<file path="config.mk">
export PLATFORM = ihp-sg13g2
export DESIGN_NAME = fft8_sched_flat
export DESIGN_NICKNAME = d
export VERILOG_FILES = /design/src/rtl/fft8_pkg.sv /design/src/rtl/fft8_sched_if.sv /design/src/rtl/fft8_addr_gen.sv /design/src/rtl/fft8_sched.sv /design/src/flat_wrapper.sv
export SDC_FILE = /design/constraint.sdc
export NUM_CORES = 1
export LEC_CHECK = 0
export BUFFER_PORTS_ARGS = -buffer_cell sg13g2_buf_4
export CAP_MARGIN = 5
export CORE_ASPECT_RATIO = 1.75
export CORE_UTILIZATION = 55
export CTS_CLUSTER_DIAMETER = 60
export DETAILED_ROUTE_END_ITERATION = 8
export GPL_ROUTABILITY_DRIVEN = 0
export HOLD_SLACK_MARGIN = 0.02
export PLACE_DENSITY_LB_ADDON = 0.2
export SYNTH_ARGS = -nofsm -noshare
export SYNTH_HDL_FRONTEND = slang
export SYNTH_SLANG_ARGS = --single-unit
</file>
<file path="constraint.sdc">
create_clock -name clk -period 1.5 [get_ports clk]
set_clock_uncertainty 0.1 [all_clocks]
set_input_delay 0.3 -clock clk [delete_from_list [all_inputs] [get_ports clk]]
set_output_delay 0.3 -clock clk [all_outputs]
set_load 0.005 [all_outputs]
</file>
<file path="src/rtl/fft8_pkg.sv">
// Shared types and constants for the 8-point radix-2 FFT scheduler.
package fft8_pkg;

    localparam int NPTS   = 8;
    localparam int NSTAGE = 3;
    localparam int NBF    = 4;

    typedef enum logic [1:0] {
        ST_IDLE    = 2'd0,
        ST_LOAD    = 2'd1,
        ST_COMPUTE = 2'd2,
        ST_UNLOAD  = 2'd3
    } state_t;

    function automatic logic [2:0] bitrev3(input logic [2:0] a);
        return {a[0], a[1], a[2]};
    endfunction

endpackage

</file>
<file path="src/rtl/fft8_sched_if.sv">
// Sample-in, bin-out and external butterfly datapath signals of fft8_sched.
interface fft8_sched_if #(parameter int W = 16);

    logic         in_valid;
    logic         in_ready;
    logic [W-1:0] in_r;
    logic [W-1:0] in_i;

    logic [W-1:0] bf_a_r;
    logic [W-1:0] bf_a_i;
    logic [W-1:0] bf_b_r;
    logic [W-1:0] bf_b_i;
    logic [1:0]   bf_tw;
    logic [W-1:0] bf_y0_r;
    logic [W-1:0] bf_y0_i;
    logic [W-1:0] bf_y1_r;
    logic [W-1:0] bf_y1_i;

    logic         out_valid;
    logic         out_ready;
    logic [W-1:0] out_r;
    logic [W-1:0] out_i;

    logic         busy;

    // Source / downstream / datapath side.
    modport master (
        output in_valid, in_r, in_i, out_ready,
        output bf_y0_r, bf_y0_i, bf_y1_r, bf_y1_i,
        input  in_ready, out_valid, out_r, out_i, busy,
        input  bf_a_r, bf_a_i, bf_b_r, bf_b_i, bf_tw
    );

    // Scheduler side.
    modport slave (
        input  in_valid, in_r, in_i, out_ready,
        input  bf_y0_r, bf_y0_i, bf_y1_r, bf_y1_i,
        output in_ready, out_valid, out_r, out_i, busy,
        output bf_a_r, bf_a_i, bf_b_r, bf_b_i, bf_tw
    );

endinterface

</file>
<file path="src/rtl/fft8_addr_gen.sv">
// Butterfly address and twiddle generation for stage s, butterfly b (DIT, bit-reversed input).
module fft8_addr_gen
    import fft8_pkg::*;
(
    input  logic [1:0] s,
    input  logic [1:0] b,
    output logic [2:0] top,
    output logic [2:0] bot,
    output logic [1:0] tw
);

    // h = 2^s, j = b mod h, top = (b div h)*2h + j, bot = top + h, tw = j*(4/h)
    always_comb begin
        top = 3'd0;
        bot = 3'd0;
        tw  = 2'd0;
        case (s)
            2'd0: begin
                top = {b, 1'b0};
                bot = {b, 1'b1};
                tw  = 2'd0;
            end
            2'd1: begin
                top = {b[1], 1'b0, b[0]};
                bot = {b[1], 1'b1, b[0]};
                tw  = {b[0], 1'b0};
            end
            2'd2: begin
                top = {1'b0, b};
                bot = {1'b1, b};
                tw  = b;
            end
            default: begin
                top = 3'd0;
                bot = 3'd0;
                tw  = 2'd0;
            end
        endcase
    end

endmodule

</file>
<file path="src/rtl/fft8_sched.sv">
// 8-point FFT scheduler: loads a frame bit-reversed, sequences 12 external butterflies, unloads bins.
module fft8_sched
    import fft8_pkg::*;
#(
    parameter int N = 4
)
(
    input  logic         clk,
    input  logic         rst,
    fft8_sched_if.slave  bus
);

    localparam int W = 2**N;

    state_t       state_r;
    state_t       state_s;
    logic [2:0]   cnt_r;
    logic [1:0]   stage_r;
    logic [1:0]   bfi_r;
    logic [2:0]   m_r;
    logic         in_ready_r;
    logic         out_valid_r;
    logic         busy_r;
    logic [W-1:0] re_r [NPTS];
    logic [W-1:0] im_r [NPTS];

    logic         accept_s;
    logic         out_hs_s;
    logic         last_bf_s;
    logic [2:0]   top_s;
    logic [2:0]   bot_s;
    logic [1:0]   tw_s;

    assign accept_s  = bus.in_valid & in_ready_r;
    assign out_hs_s  = out_valid_r & bus.out_ready;
    assign last_bf_s = (stage_r == 2'(NSTAGE - 1)) && (bfi_r == 2'(NBF - 1));

    fft8_addr_gen u_addr_gen (
        .s   (stage_r),
        .b   (bfi_r),
        .top (top_s),
        .bot (bot_s),
        .tw  (tw_s)
    );

    // Next-state logic.
    always_comb begin
        state_s = state_r;
        case (state_r)
            ST_IDLE: begin
                if (accept_s) state_s = ST_LOAD;
                else          state_s = state_r;
            end
            ST_LOAD: begin
                if (accept_s && (cnt_r == 3'd7)) state_s = ST_COMPUTE;
                else                             state_s = state_r;
            end
            ST_COMPUTE: begin
                if (last_bf_s) state_s = ST_UNLOAD;
                else           state_s = state_r;
            end
            ST_UNLOAD: begin
                if (out_hs_s && (m_r == 3'd7)) state_s = ST_IDLE;
                else                           state_s = state_r;
            end
            default: state_s = ST_IDLE;
        endcase
    end

    // State register plus status flags registered from the next state.
    always_ff @(posedge clk) begin
        if (!rst) begin
            state_r     <= ST_IDLE;
            in_ready_r  <= 1'b0;
            out_valid_r <= 1'b0;
            busy_r      <= 1'b0;
        end else begin
            state_r     <= state_s;
            in_ready_r  <= (state_s == ST_IDLE) || (state_s == ST_LOAD);
            out_valid_r <= (state_s == ST_UNLOAD);
            busy_r      <= (state_s != ST_IDLE);
        end
    end

    // Sample, butterfly and bin counters; each wraps back to zero at the end of its phase.
    always_ff @(posedge clk) begin
        if (!rst) begin
            cnt_r   <= 3'd0;
            stage_r <= 2'd0;
            bfi_r   <= 2'd0;
            m_r     <= 3'd0;
        end else begin
            case (state_r)
                ST_IDLE, ST_LOAD: begin
                    if (accept_s) cnt_r <= cnt_r + 3'd1;
                end
                ST_COMPUTE: begin
                    bfi_r <= bfi_r + 2'd1;
                    if (bfi_r == 2'(NBF - 1)) begin
                        stage_r <= last_bf_s ? 2'd0 : stage_r + 2'd1;
                    end
                end
                ST_UNLOAD: begin
                    if (out_hs_s) m_r <= m_r + 3'd1;
                end
                default: begin
                    cnt_r   <= 3'd0;
                    stage_r <= 2'd0;
                    bfi_r   <= 2'd0;
                    m_r     <= 3'd0;
                end
            endcase
        end
    end

    // Register file: bit-reversed load, in-place butterfly write-back (wrapping, no scaling).
    always_ff @(posedge clk) begin
        if (!rst) begin
            for (int i = 0; i < NPTS; i++) begin
                re_r[i] <= {W{1'b0}};
                im_r[i] <= {W{1'b0}};
            end
        end else begin
            case (state_r)
                ST_IDLE, ST_LOAD: begin
                    if (accept_s) begin
                        re_r[bitrev3(cnt_r)] <= bus.in_r;
                        im_r[bitrev3(cnt_r)] <= bus.in_i;
                    end
                end
                ST_COMPUTE: begin
                    re_r[top_s] <= bus.bf_y0_r;
                    im_r[top_s] <= bus.bf_y0_i;
                    re_r[bot_s] <= bus.bf_y1_r;
                    im_r[bot_s] <= bus.bf_y1_i;
                end
                default: begin
                end
            endcase
        end
    end

    // Butterfly operands are only driven while computing.
    always_comb begin
        bus.bf_a_r = {W{1'b0}};
        bus.bf_a_i = {W{1'b0}};
        bus.bf_b_r = {W{1'b0}};
        bus.bf_b_i = {W{1'b0}};
        bus.bf_tw  = 2'd0;
        if (state_r == ST_COMPUTE) begin
            bus.bf_a_r = re_r[top_s];
            bus.bf_a_i = im_r[top_s];
            bus.bf_b_r = re_r[bot_s];
            bus.bf_b_i = im_r[bot_s];
            bus.bf_tw  = tw_s;
        end else begin
            bus.bf_tw  = 2'd0;
        end
    end

    // Output bin mux; m only moves on a handshake so data is stable under backpressure.
    always_comb begin
        bus.out_r = {W{1'b0}};
        bus.out_i = {W{1'b0}};
        if (out_valid_r) begin
            bus.out_r = re_r[m_r];
            bus.out_i = im_r[m_r];
        end else begin
            bus.out_r = {W{1'b0}};
        end
    end

    assign bus.in_ready  = in_ready_r;
    assign bus.out_valid = out_valid_r;
    assign bus.busy      = busy_r;

endmodule

</file>
<file path="src/flat_wrapper.sv">
// flat-port wrapper written by rule: the top's interface ports become plain ports
module fft8_sched_flat import fft8_pkg::*;
#(
    parameter int N = 4
)
  (clk, rst, bus_in_valid, bus_in_r, bus_in_i, bus_out_ready, bus_bf_y0_r, bus_bf_y0_i, bus_bf_y1_r, bus_bf_y1_i, bus_in_ready, bus_out_valid, bus_out_r, bus_out_i, bus_busy, bus_bf_a_r, bus_bf_a_i, bus_bf_b_r, bus_bf_b_i, bus_bf_tw);
  fft8_sched_if #(.W(16)) bus_i ();
  input  logic clk;
  input  logic rst;
  input wire logic [$bits(bus_i.in_valid)-1:0] bus_in_valid;
  input wire logic [$bits(bus_i.in_r)-1:0] bus_in_r;
  input wire logic [$bits(bus_i.in_i)-1:0] bus_in_i;
  input wire logic [$bits(bus_i.out_ready)-1:0] bus_out_ready;
  input wire logic [$bits(bus_i.bf_y0_r)-1:0] bus_bf_y0_r;
  input wire logic [$bits(bus_i.bf_y0_i)-1:0] bus_bf_y0_i;
  input wire logic [$bits(bus_i.bf_y1_r)-1:0] bus_bf_y1_r;
  input wire logic [$bits(bus_i.bf_y1_i)-1:0] bus_bf_y1_i;
  output wire logic [$bits(bus_i.in_ready)-1:0] bus_in_ready;
  output wire logic [$bits(bus_i.out_valid)-1:0] bus_out_valid;
  output wire logic [$bits(bus_i.out_r)-1:0] bus_out_r;
  output wire logic [$bits(bus_i.out_i)-1:0] bus_out_i;
  output wire logic [$bits(bus_i.busy)-1:0] bus_busy;
  output wire logic [$bits(bus_i.bf_a_r)-1:0] bus_bf_a_r;
  output wire logic [$bits(bus_i.bf_a_i)-1:0] bus_bf_a_i;
  output wire logic [$bits(bus_i.bf_b_r)-1:0] bus_bf_b_r;
  output wire logic [$bits(bus_i.bf_b_i)-1:0] bus_bf_b_i;
  output wire logic [$bits(bus_i.bf_tw)-1:0] bus_bf_tw;
  assign bus_i.in_valid = bus_in_valid;
  assign bus_i.in_r = bus_in_r;
  assign bus_i.in_i = bus_in_i;
  assign bus_i.out_ready = bus_out_ready;
  assign bus_i.bf_y0_r = bus_bf_y0_r;
  assign bus_i.bf_y0_i = bus_bf_y0_i;
  assign bus_i.bf_y1_r = bus_bf_y1_r;
  assign bus_i.bf_y1_i = bus_bf_y1_i;
  assign bus_in_ready = bus_i.in_ready;
  assign bus_out_valid = bus_i.out_valid;
  assign bus_out_r = bus_i.out_r;
  assign bus_out_i = bus_i.out_i;
  assign bus_busy = bus_i.busy;
  assign bus_bf_a_r = bus_i.bf_a_r;
  assign bus_bf_a_i = bus_i.bf_a_i;
  assign bus_bf_b_r = bus_i.bf_b_r;
  assign bus_bf_b_i = bus_i.bf_b_i;
  assign bus_bf_tw = bus_i.bf_tw;
  fft8_sched #(.N(N)) u_core (.clk(clk), .rst(rst), .bus(bus_i));
endmodule
</file>
==> results of run 1 <==
## what timing repair did
item	4_1_cts	5_1_grt
hold buffers	0	0
gates resized for setup	316	114
hold endpoints to repair	0	0
pin swaps	115	64
setup buffers	70	39
gates cloned	0	0
endpoints found under the setup margin	354	355
## flip-flops by register name, indices dropped and copies added (netlist names), named ones only
name and cells:
u_core.stage_r 2, u_core.im_r 128, u_core.bus.busy 1, u_core.bus.in_ready 1
u_core.bfi_r 2, u_core.bus.out_valid 1, u_core.m_r 3, u_core.cnt_r 3
u_core.state_r 2, u_core.re_r 128
## power groups by stage
stage / logic (W) / clock network (W) / registers [W]
finish: 0.00123 / 0.00753 / 0.0101
global route: 0.00130 / 0.00774 / 0.0101
detailed placement: 0.00107 / 0 / 0.0102
CTS: 0.00115 / 0.00744 / 0.0101
floorplan: 0.000616 / 0 / 0.0102
global placement: 0.00104 / 0 / 0.0102
## stage by stage
stage,hold WS (ns),util (%),cell area [um2]
after floorplan,0.180,-,37700
after global placement,0.195,70.3,44900
after detailed placement,0.202,70.3,44900
after CTS,0.0863,78.5,50200
after global routing,0.0773,79.9,51000
final,0.132,79.9,51000
## layout make-up
type / count / area [um2] / share of cell area (%)
inverter: 144 / 797 / 1.56
sequential: 274 / 13400 / 26.3
clock buffer: 53 / 2340 / 4.58
tie: 274 / 1990 / 3.90
multi-input combinational: 1539 / 18900 / 37.0
timing repair buffer: 853 / 13600 / 26.6
clock inverter: 3 / 23.6 / 0.0462
## critical path: stages (launching register included)
cell and delay, ns:
dfrbpq_2 0.21, buf_1 0.13, and2_1 0.16, buf_1 0.10, nand2_2 0.08, buf_2 0.11
buf_2 0.13, o21ai_1 0.17, a221oi_1 0.15, buf_2 0.12, buf_8 0.07
## synth_stat cells (all sizes together), types with 35 or more instances
cell type	count
buf	348
a22oi	290
dfrbpq	274
nand2	248
o21ai	212
a21oi	178
inv	144
a221oi	131
mux4	96
and2	73
mux2	55
nor2	47
nor3	46
a21o	44
nand2b	40
nand3	35
## layer usage
metal / global-route usage, % / part of all wire (%)
Metal2: 46.4 / 44
Metal3: 24.5 / 37
Metal4: 5.74 / 19
Metal5: 0.0330 / 0.43
## logic make-up (layout without fill, tap and decap cells)
group	Yosys count	after routing
mux	151	151
other cells	1	274
flops	274	274
xor+xnor	8	8
compound gates	855	855
buf+inv	492	1053
simple gates	525	525
## worst min-delay path by stage
stage,cells past startpoint,from,slack (ns),to
after CTS,3,bus_bf_y1_r[0],0.09,u_core.re_r[6][0]
after detailed placement,2,u_core.im_r[3][1],0.20,u_core.im_r[3][1]
after global placement,2,u_core.im_r[3][6],0.20,u_core.im_r[3][6]
after floorplan,2,u_core.im_r[3][0],0.18,u_core.im_r[3][0]
final,3,bus_bf_y1_r[0],0.13,u_core.re_r[6][0]
after global routing,3,bus_bf_y1_r[0],0.08,u_core.re_r[6][0]
==> impl_metrics.csv, run 1 <==
group,metric,value,unit
critical_path,r2r_cells,13,
layout,area_delta_synth_final,42.8,%
layout,fin_cells,3140,
timing,final-setup-viol-count,354,
floorplan,die_h,372,um
detailed_routing,routed_wl,125,mm
floorplan,rows,88,
timing,tightest_slew,0.316,ns
synth,synth_top_area_share,37.6,%
clock_network,cts_buffer_depth,3,
critical_path,critPathKind,"register to output pin",
layout,final_common_cell,"a22oi_1",
layout,nets,3232,
detailed_routing,final_antenna_net_count,0,
pwr,p_per_area,370,nW/um2
timing,layout_setup_ws,-0.605,ns
timing,max_freq,475,MHz
global_routing,grt_max_degree,9,
synth,synth_flop_cell,"dfrbpq_1",
place,dp_slack,-0.298,ns
synth,syn_avg_cell_area,15.5,um2
synth,synth_top_cells_by_area,"dfrbpq_1 38%, mux4_1 10%, a22oi_1 8.8%",
place,dp_cells,3006,
critical_path,required,1.10,ns
global_routing,grt_use_total,18.5,%
timing,fin_crit_sh,140,%
pwr,switching_share,17.1,%
critical_path,crit_path_end,"bus_bf_a_r[15]",
pwr,power.internal,0.0157,W
pwr,p_clk_share,39.9,%
pwr,leakage,1360,nW
floorplan,taps,0,
critical_path,worstPathArrival,1.71,ns
layout,drive_gt1_share,26.1,%
critical_path,reg2reg_to,"u_core.im_r[3][12]",
synth,synth.distinct_cells,34,
synth,muxShareOfSynthArea,13.0,%
detailed_routing,wl_metal2,54.6,mm
synth,synth_xor_area_share,0.325,%
synth,ys.warnings.count,1,
pwr,combPwrFrac,6.5,%
critical_path,r2r-start,"u_core.stage_r[1]",
timing,drv_fanout,0,
global_routing,grt_overflow,0,
synth,synth-simple-area-share,12.0,%
timing,hold_violations,0,
synth,ys_seq_area_share,37.6,%
detailed_routing,firstDrtPassIters,5,
run_status,violations,"negative setup slack",
global_routing,grt_pass1_vias,21800,
floorplan,die_w,228,um
place,port_buffers,200,
critical_path,critPathMaxFanout,5,
timing,finalCriticalPeriod,2.11,ns
layout,layout_common_cells,"290 x a22oi_1, 274 x tiehi, 268 x dfrbpq_1",
clock_network,cts_root_buffer,"buf_16",
clock_network,cts_buffers,46,
timing,tns,-98.76,ns
synth,synth_area,35700,um2
floorplan,start_util,56.0,%
pwr,p_switching,0.00322,W
synth,synth_seq_cells,274,
floorplan,ios,201,
synth,synth_top_area_cell,"dfrbpq_1",
pwr,power.total,0.0189,W
critical_path,cp-start-kind,"register",
global_routing,grt_pass1_wl,176,mm
clock_network,cts_tree,"built",
clock_network,clock_latency,0.28,ns
detailed_routing,post_drt_wl_per_cell,39.9,um
clock_network,h-tree-depth,3,
detailed_routing,viasPerCell,7.55,
detailed_routing,wl_metal3,46.8,mm
timing,timing.final.max_slew_violations,0,
synth,syn_inst,2306,
critical_path,cp-end-kind,"output pin",
clock_network,cts_sinks,274,
pwr,p_seq_share,53.6,%
timing,rsz0062_at_grt,"true",
flow_run,maxCapViolations,0,
clock_network,clk_pin_slew,0.03,ns
floorplan,dieArea,84800,um2
synth,synth_compound_area_share,25.6,%
place,hpwl,90.7,mm
layout,fill_cells,2304,
critical_path,crit_path_start,"u_core.bfi_r[1]",
layout,diodes,0,
critical_path,r2r_slack,-0.43,ns
detailed_routing,num_vias,23700,
global_routing,grt_antenna_before_repair,0,
run_status,status,"finished with violations",
detailed_routing,drtIter0Drc,2719,
timing,timing.slew.headroom,87.4,%
floorplan,core,63900,um2
synth,synth_comb_area_leader,"compound AO/OA/AOI/OAI gates",
min_path,hold_class,"input pin to register",
detailed_routing,metal4WireLength,23.3,mm
detailed_routing,drc,0,
pwr,vdd_drop_max,0.0205,V
No activity file was read; power rests on OpenSTA's default activity.
==> run 2, diff against run 1 <==
ABC_AREA = 1   (was unset)
CORE_UTILIZATION = 56   (was 55)
==> run 2 against run 1 <==
Compared with the run above:
- the flow still finishes with violations (negative setup slack)
- synthesized cell count up 55%
- maximum frequency down 7.6%
- final cell count up 45%
- sequential share of layout area down 4.1 points
- power up 0.87%
- sequential power about the same
- clock power up 3.3%
- count of clock-buffer cells in the layout up 1
- combinational power about the same
- critical path type unchanged
- critical endpoint is now bus_bf_b_r[0]
- largest cell class unchanged
==> impl_metrics.csv, run 2 <==
group,metric,value,unit
run_status,status,"finished with violations",
run_status,violations,"negative setup slack",
synth,synth_common_cells,"725 x nand2_1, 684 x nor2_1, 397 x a21oi_1",
critical_path,crit_top_cell,"buf_1",
pwr,p_clk_share,40.9,%
pwr,power.total,0.0190,W
detailed_routing,drtIter0Drc,4090,
global_routing,grt_pass1_wl,223,mm
clock_network,cts_buffer_depth,3,
timing,fin_crit_sh,152,%
clock_network,clock_latency,0.28,ns
clock_network,cts_buffers,48,
critical_path,critPathKind,"register to output pin",
detailed_routing,drc,0,
floorplan,ios,201,
place,dp_cells,4402,
detailed_routing,final_antenna_net_count,0,
min_path,hold_class,"input pin to register",
clock_network,h-tree-depth,3,
layout,nets,4648,
floorplan,die_w,242,um
flow_run,maxCapViolations,0,
timing,max_freq,439,MHz
floorplan,start_util,56.6,%
timing,rsz0062_at_grt,"true",
synth,synth_flop_cell,"dfrbpq_1",
synth,synth_top_area_share,32.1,%
layout,drive_gt1_share,26.7,%
critical_path,cpPeakStageDelay,0.20,ns
floorplan,taps,0,
critical_path,critical_path.top_delay_family,"buffers and inverters",
synth,syn_inst,3582,
pwr,p_switching,0.00345,W
floorplan,dieArea,95800,um2
timing,drv_fanout,0,
critical_path,crit_slowest_cell,"dfrbpq_2",
pwr,p_per_area,315,nW/um2
place,port_buffers,200,
critical_path,r2r_cells,15,
pwr,combPwrFrac,6.3,%
min_path,min_path_cells,3,
synth,yosys.cell_count.top_type,"nand2_1",
layout,fill_cells,2746,
place,hpwl,115,mm
place,postPlaceCellArea,51700,um2
global_routing,grt_antenna_before_repair,0,
critical_path,required,1.10,ns
layout,fin_util,81.7,%
synth,synth_area,41800,um2
clock_network,cts_tree,"built",
synth,synth_seq_cells,274,
floorplan,core,73900,um2
floorplan,die_h,397,um
global_routing,grt_max_degree,9,
detailed_routing,num_vias,30800,
clock_network,ctsHoldBuffers,0,
pwr,switching_share,18.1,%
critical_path,cp-end-kind,"output pin",
layout,fin_area,60400,um2
timing,timing.slew.headroom,85.9,%
timing,layout_setup_ws,-0.778,ns
timing,final-setup-viol-count,357,
timing,finalCriticalPeriod,2.28,ns
clock_network,cts_root_buffer,"buf_16",
synth,synth.distinct_cells,25,
pwr,p_seq_share,52.8,%
timing,hold_violations,0,
critical_path,crit_buf_inv,7,
critical_path,critPathMaxFanout,4,
floorplan,rows,95,
synth,syn_avg_cell_area,11.7,um2
global_routing,grt_overflow,0,
global_routing,grt_pass1_vias,27100,
layout,area_delta_synth_final,44.4,%
detailed_routing,viasPerCell,6.75,
clock_network,clk_pin_slew,0.03,ns
layout,top_regs,"u_core.im_r x128, u_core.re_r x128",
critical_path,worstPathArrival,1.88,ns
timing,timing.final.max_slew_violations,0,
pwr,vdd_drop_max,0.00869,V
pwr,power.internal,0.0156,W
synth,ys.warnings.count,1,
critical_path,cp-start-kind,"register",
timing,tightest_slew,0.354,ns
critical_path,path_cells,"buf_1 > nand2_2 > nand2_2 > buf_2 > buf_1 > nor2_2 > buf_8 > buf_1 > a21oi_1 > nand2_1 > nor2b_1 > buf_2 > buf_8",
layout,fin_cells,4561,
global_routing,grt_use_total,21.0,%
critical_path,crit_cells,13,
detailed_routing,post_drt_wl_per_cell,35.5,um
detailed_routing,firstDrtPassIters,5,
synth,synth_top_area_cell,"dfrbpq_1",
pwr,leakage,1510,nW
layout,diodes,0,
detailed_routing,routed_wl,162,mm
synth,ys_seq_area_share,32.1,%
layout,final_common_cell,"nand2_1",
synth,synth_top_cells_by_area,"dfrbpq_1 32%, nand2_1 13%, nor2_1 12%",
clock_network,cts_sinks,274,
layout,layout_common_cells,"667 x nand2_1, 626 x nor2_1, 327 x nand3_1",
[run 2: cell count changes in the layout (fill, tap and decap cells not counted), sizes merged, moves of 72 or more]
cell | before | now
inv | 147 | 252
nor2b | 7 | 121
a21oi | 178 | 400
a221oi | 131 | 0
nand3 | 35 | 327
a22oi | 290 | 30
nor2 | 47 | 728
buf | 906 | 1020
o21ai | 212 | 288
mux4 | 96 | 0
nand2 | 248 | 805
and2 | 73 | 1
[run 2: cells by family after synthesis]
logic type / synth area share (%)
other: 0.0173
buffers and inverters: 13.8
and+or+nand+nor: 38.3
AOI/OAI and AO/OA: 15.7
DFF: 32.1
[run 2: final cells by class]
class	instances	area, um2	area share (%)
Sequential cell	274	13400	22.2
Timing Repair Buffer	966	17400	28.7
Clock inverter	9	65.3	0.108
Clock buffer	54	2380	3.95
Inverter	243	1460	2.42
Tie cell	274	1990	3.29
Multi-Input combinational cell	2741	23700	39.3
[run 2: per-layer routing]
layer,global-route usage (%),wire [um],vias to the layer above
Metal5,0.0473,1330,-
Metal4,11.5,39700,262
Metal3,25.2,54300,3500
Metal2,51.1,66600,13700
Metal1,-,-,13300
[run 2: power by group through the flow]
| stage | Clock (W) | Sequential, W | Combinational [W] |
|---|---|---|---|
| final | 0.00778 | 0.0101 | 0.00120 |
| after global routing | 0.00799 | 0.0101 | 0.00127 |
| after CTS | 0.00766 | 0.0101 | 0.00111 |
| after detailed placement | 0 | 0.0101 | 0.00109 |
| after global placement | 0 | 0.0101 | 0.00108 |
| after floorplan | 0 | 0.0101 | 0.000560 |
[run 2: final timing paths]
path                                   startpoint                  to  slack [ns]
worst max register to register    u_core.bfi_r[1]   u_core.im_r[7][2]       -0.44
worst min register to register  u_core.re_r[0][5]   u_core.re_r[0][5]        0.19
worst min-delay path              bus_bf_y1_r[11]  u_core.re_r[7][11]        0.13
worst max-delay path            u_core.stage_r[1]       bus_bf_b_r[0]       -0.78
[run 2: timing repair]
item                                    CTS  global route
setup buffers                            88            22
pin swaps                               201            75
gates resized for setup                 589           104
endpoints found under the setup margin  356           357
[run 2: worst min-delay path: cells and delay by family]
kind / cells / cell delay, ns
buf+inv: 1 / 0.06
simple gates: 2 / 0.10
[run 2: stage by stage]
step | worst slack (ns) | hold WS (ns) | TNS, ns
5_1_grt | -0.802 | 0.111 | -149.59
4_1_cts | -0.609 | 0.0538 | -103.36
2_1_floorplan | -0.0421 | 0.164 | -0.167
3_3_place_gp | -0.430 | 0.181 | -81.42
6_report | -0.778 | 0.126 | -130.45
3_5_place_dp | -0.459 | 0.183 | -93.14
==> run 3, diff against run 2 <==
SKIP_LAST_GASP = 1   (was unset)
==> run 3 against run 2 <==
Compared with the run above:
- the flow still finishes with violations (negative setup slack)
- final cell count hardly changed
- worst hold slack worse by 0.0022 ns
- combinational power hardly changed
- register-to-register slack worse by 0.10 ns
- critical endpoint is now bus_bf_b_r[1]
- largest cell class unchanged
==> impl_metrics.csv, run 3 (synthesis gave the netlist of run 2 again) <==
group,metric,value,unit
layout,nets,4646,
layout,final_common_cell,"nand2_1",
timing,layout_setup_ws,-0.717,ns
layout,fill_cells,2903,
critical_path,r2r_cells,16,
critical_path,crit_top_cell,"buf_1",
clock_network,clk_pin_slew,0.03,ns
timing,max_freq,451,MHz
critical_path,critPathMaxFanout,6,
pwr,power.internal,0.0156,W
global_routing,grt_pass1_wl,221,mm
timing,finalCriticalPeriod,2.22,ns
critical_path,cpPeakStageDelay,0.20,ns
floorplan,die_h,397,um
timing,timing.slew.headroom,87.1,%
clock_network,h-tree-depth,3,
critical_path,required,1.10,ns
critical_path,critPathKind,"register to output pin",
critical_path,cp-start-kind,"register",
timing,fin_hold_ws,0.124,ns
place,postPlaceCellArea,51700,um2
timing,rsz0062_at_grt,"true",
critical_path,path_cells,"buf_1 > nand2_2 > nand2_2 > buf_2 > buf_1 > nor2_2 > buf_8 > buf_1 > buf_1 > a21oi_1 > nand2_1 > nand2_1 > nor2b_2 > buf_8",
detailed_routing,viasPerCell,6.64,
floorplan,taps,0,
critical_path,cp-end-kind,"output pin",
layout,layout_common_cells,"675 x nand2_1, 641 x nor2_1, 327 x nand3_1",
timing,hold_violations,0,
floorplan,core,73900,um2
layout,drive_gt1_share,25.0,%
layout,fin_util,80.7,%
clock_network,cts_tree,"built",
timing,timing.final.max_slew_violations,0,
detailed_routing,num_vias,30300,
run_status,violations,"negative setup slack",
floorplan,die_w,242,um
detailed_routing,drtIter0Drc,3711,
pwr,p_per_area,319,nW/um2
pwr,p_switching,0.00347,W
global_routing,grt_antenna_before_repair,0,
min_path,holdPathEnd,"u_core.re_r[7][11]",
critical_path,crit_slowest_cell,"dfrbpq_2",
global_routing,grt_pass1_vias,26900,
pwr,leakage,1510,nW
critical_path,reg2reg_to,"u_core.im_r[6][13]",
detailed_routing,post_drt_wl_per_cell,34.8,um
clock_network,cts_buffer_depth,3,
layout,diodes,0,
pwr,power.total,0.0191,W
detailed_routing,drc,0,
floorplan,ios,201,
clock_network,cts_sinks,274,
clock_network,cts_buffers,48,
detailed_routing,routed_wl,159,mm
timing,tns,-160.38,ns
pwr,p_clk_share,41.0,%
floorplan,start_util,56.6,%
min_path,worstHoldStart,"bus_bf_y1_r[11]",
critical_path,r2r_slack,-0.54,ns
pwr,vdd_drop_max,0.0144,V
pwr,p_seq_share,52.8,%
clock_network,cts_root_buffer,"buf_16",
place,hpwl,115,mm
global_routing,grt_max_degree,9,
timing,tightest_slew,0.324,ns
critical_path,crit_path_start,"u_core.stage_r[1]",
pwr,combPwrFrac,6.2,%
timing,fin_crit_sh,148,%
layout,top_regs,"u_core.im_r x128, u_core.re_r x128",
flow_run,maxCapViolations,0,
place,port_buffers,200,
timing,drv_fanout,0,
critical_path,r2r-start,"u_core.stage_r[1]",
detailed_routing,firstDrtPassIters,5,
layout,area_delta_synth_final,42.6,%
clock_network,ctsHoldBuffers,0,
clock_network,clock_latency,0.29,ns
floorplan,dieArea,95800,um2
detailed_routing,final_antenna_net_count,0,
critical_path,worstPathArrival,1.82,ns
floorplan,rows,95,
pwr,switching_share,18.2,%
min_path,hold_class,"input pin to register",
min_path,min_path_cells,3,
layout,fin_area,59700,um2
timing,final-setup-viol-count,356,
global_routing,grt_use_total,20.8,%
run_status,status,"finished with violations",
global_routing,grt_overflow,0,
[run 3: stage by stage]
step | instances | setup WS [ns]
6_report | 4559 | -0.717
5_1_grt | 4559 | -0.776
4_1_cts | 4545 | -0.609
3_5_place_dp | 4402 | -0.459
3_3_place_gp | 4401 | -0.430
2_1_floorplan | 3855 | -0.0421
[run 3: worst max-delay path: cells and delay by family, from the launching register on]
kind / cells / cell delay [ns]
flops: 1 / 0.20
simple gates: 6 / 0.55
buf+inv: 7 / 0.70
compound gates: 1 / 0.06
[run 3: cell type report]
class / count / area (um2) / area share, %
clock buffers: 54 / 2380 / 3.99
multi-input cells: 2741 / 23500 / 39.3
clock inverters: 9 / 65.3 / 0.109
tie cells: 274 / 1990 / 3.33
flip-flops and latches: 274 / 13400 / 22.5
inverters: 243 / 1460 / 2.45
repair buffers: 964 / 16900 / 28.3
[run 3: worst max-delay path by stage]
| stage | end | slack [ns] | cells past startpoint |
|---|---|---|---|
| floorplan | bus_bf_b_r[8] | -0.04 | 14 |
| global placement | bus_bf_b_r[14] | -0.43 | 14 |
| detailed placement | bus_bf_b_r[9] | -0.46 | 14 |
| CTS | bus_bf_b_r[0] | -0.61 | 14 |
| global route | bus_bf_b_r[1] | -0.78 | 14 |
| finish | bus_bf_b_r[1] | -0.72 | 14 |
[run 3: power groups by stage]
stage	logic (W)	clock network [W]	registers, W
floorplan	0.000560	0	0.0101
global placement	0.00108	0	0.0101
detailed placement	0.00109	0	0.0101
CTS	0.00111	0.00766	0.0101
global route	0.00126	0.00800	0.0101
finish	0.00118	0.00782	0.0101
[run 3: routing by layer]
metal	part of all wire, %	vias up	global-route usage (%)	routed length (um)
Metal1	-	13300	-	-
Metal2	42	13600	50.6	65900
Metal3	34	3246	25.2	54400
Metal4	24	157	10.9	37800
Metal5	0.35	-	0	554
[run 3: repair_timing]
action / in CTS / in global routing
pin swaps: 189 / 18
setup endpoints to repair: 356 / 357
resized for setup: 536 / 55
setup buffers: 88 / 16
cloned: 0 / 0
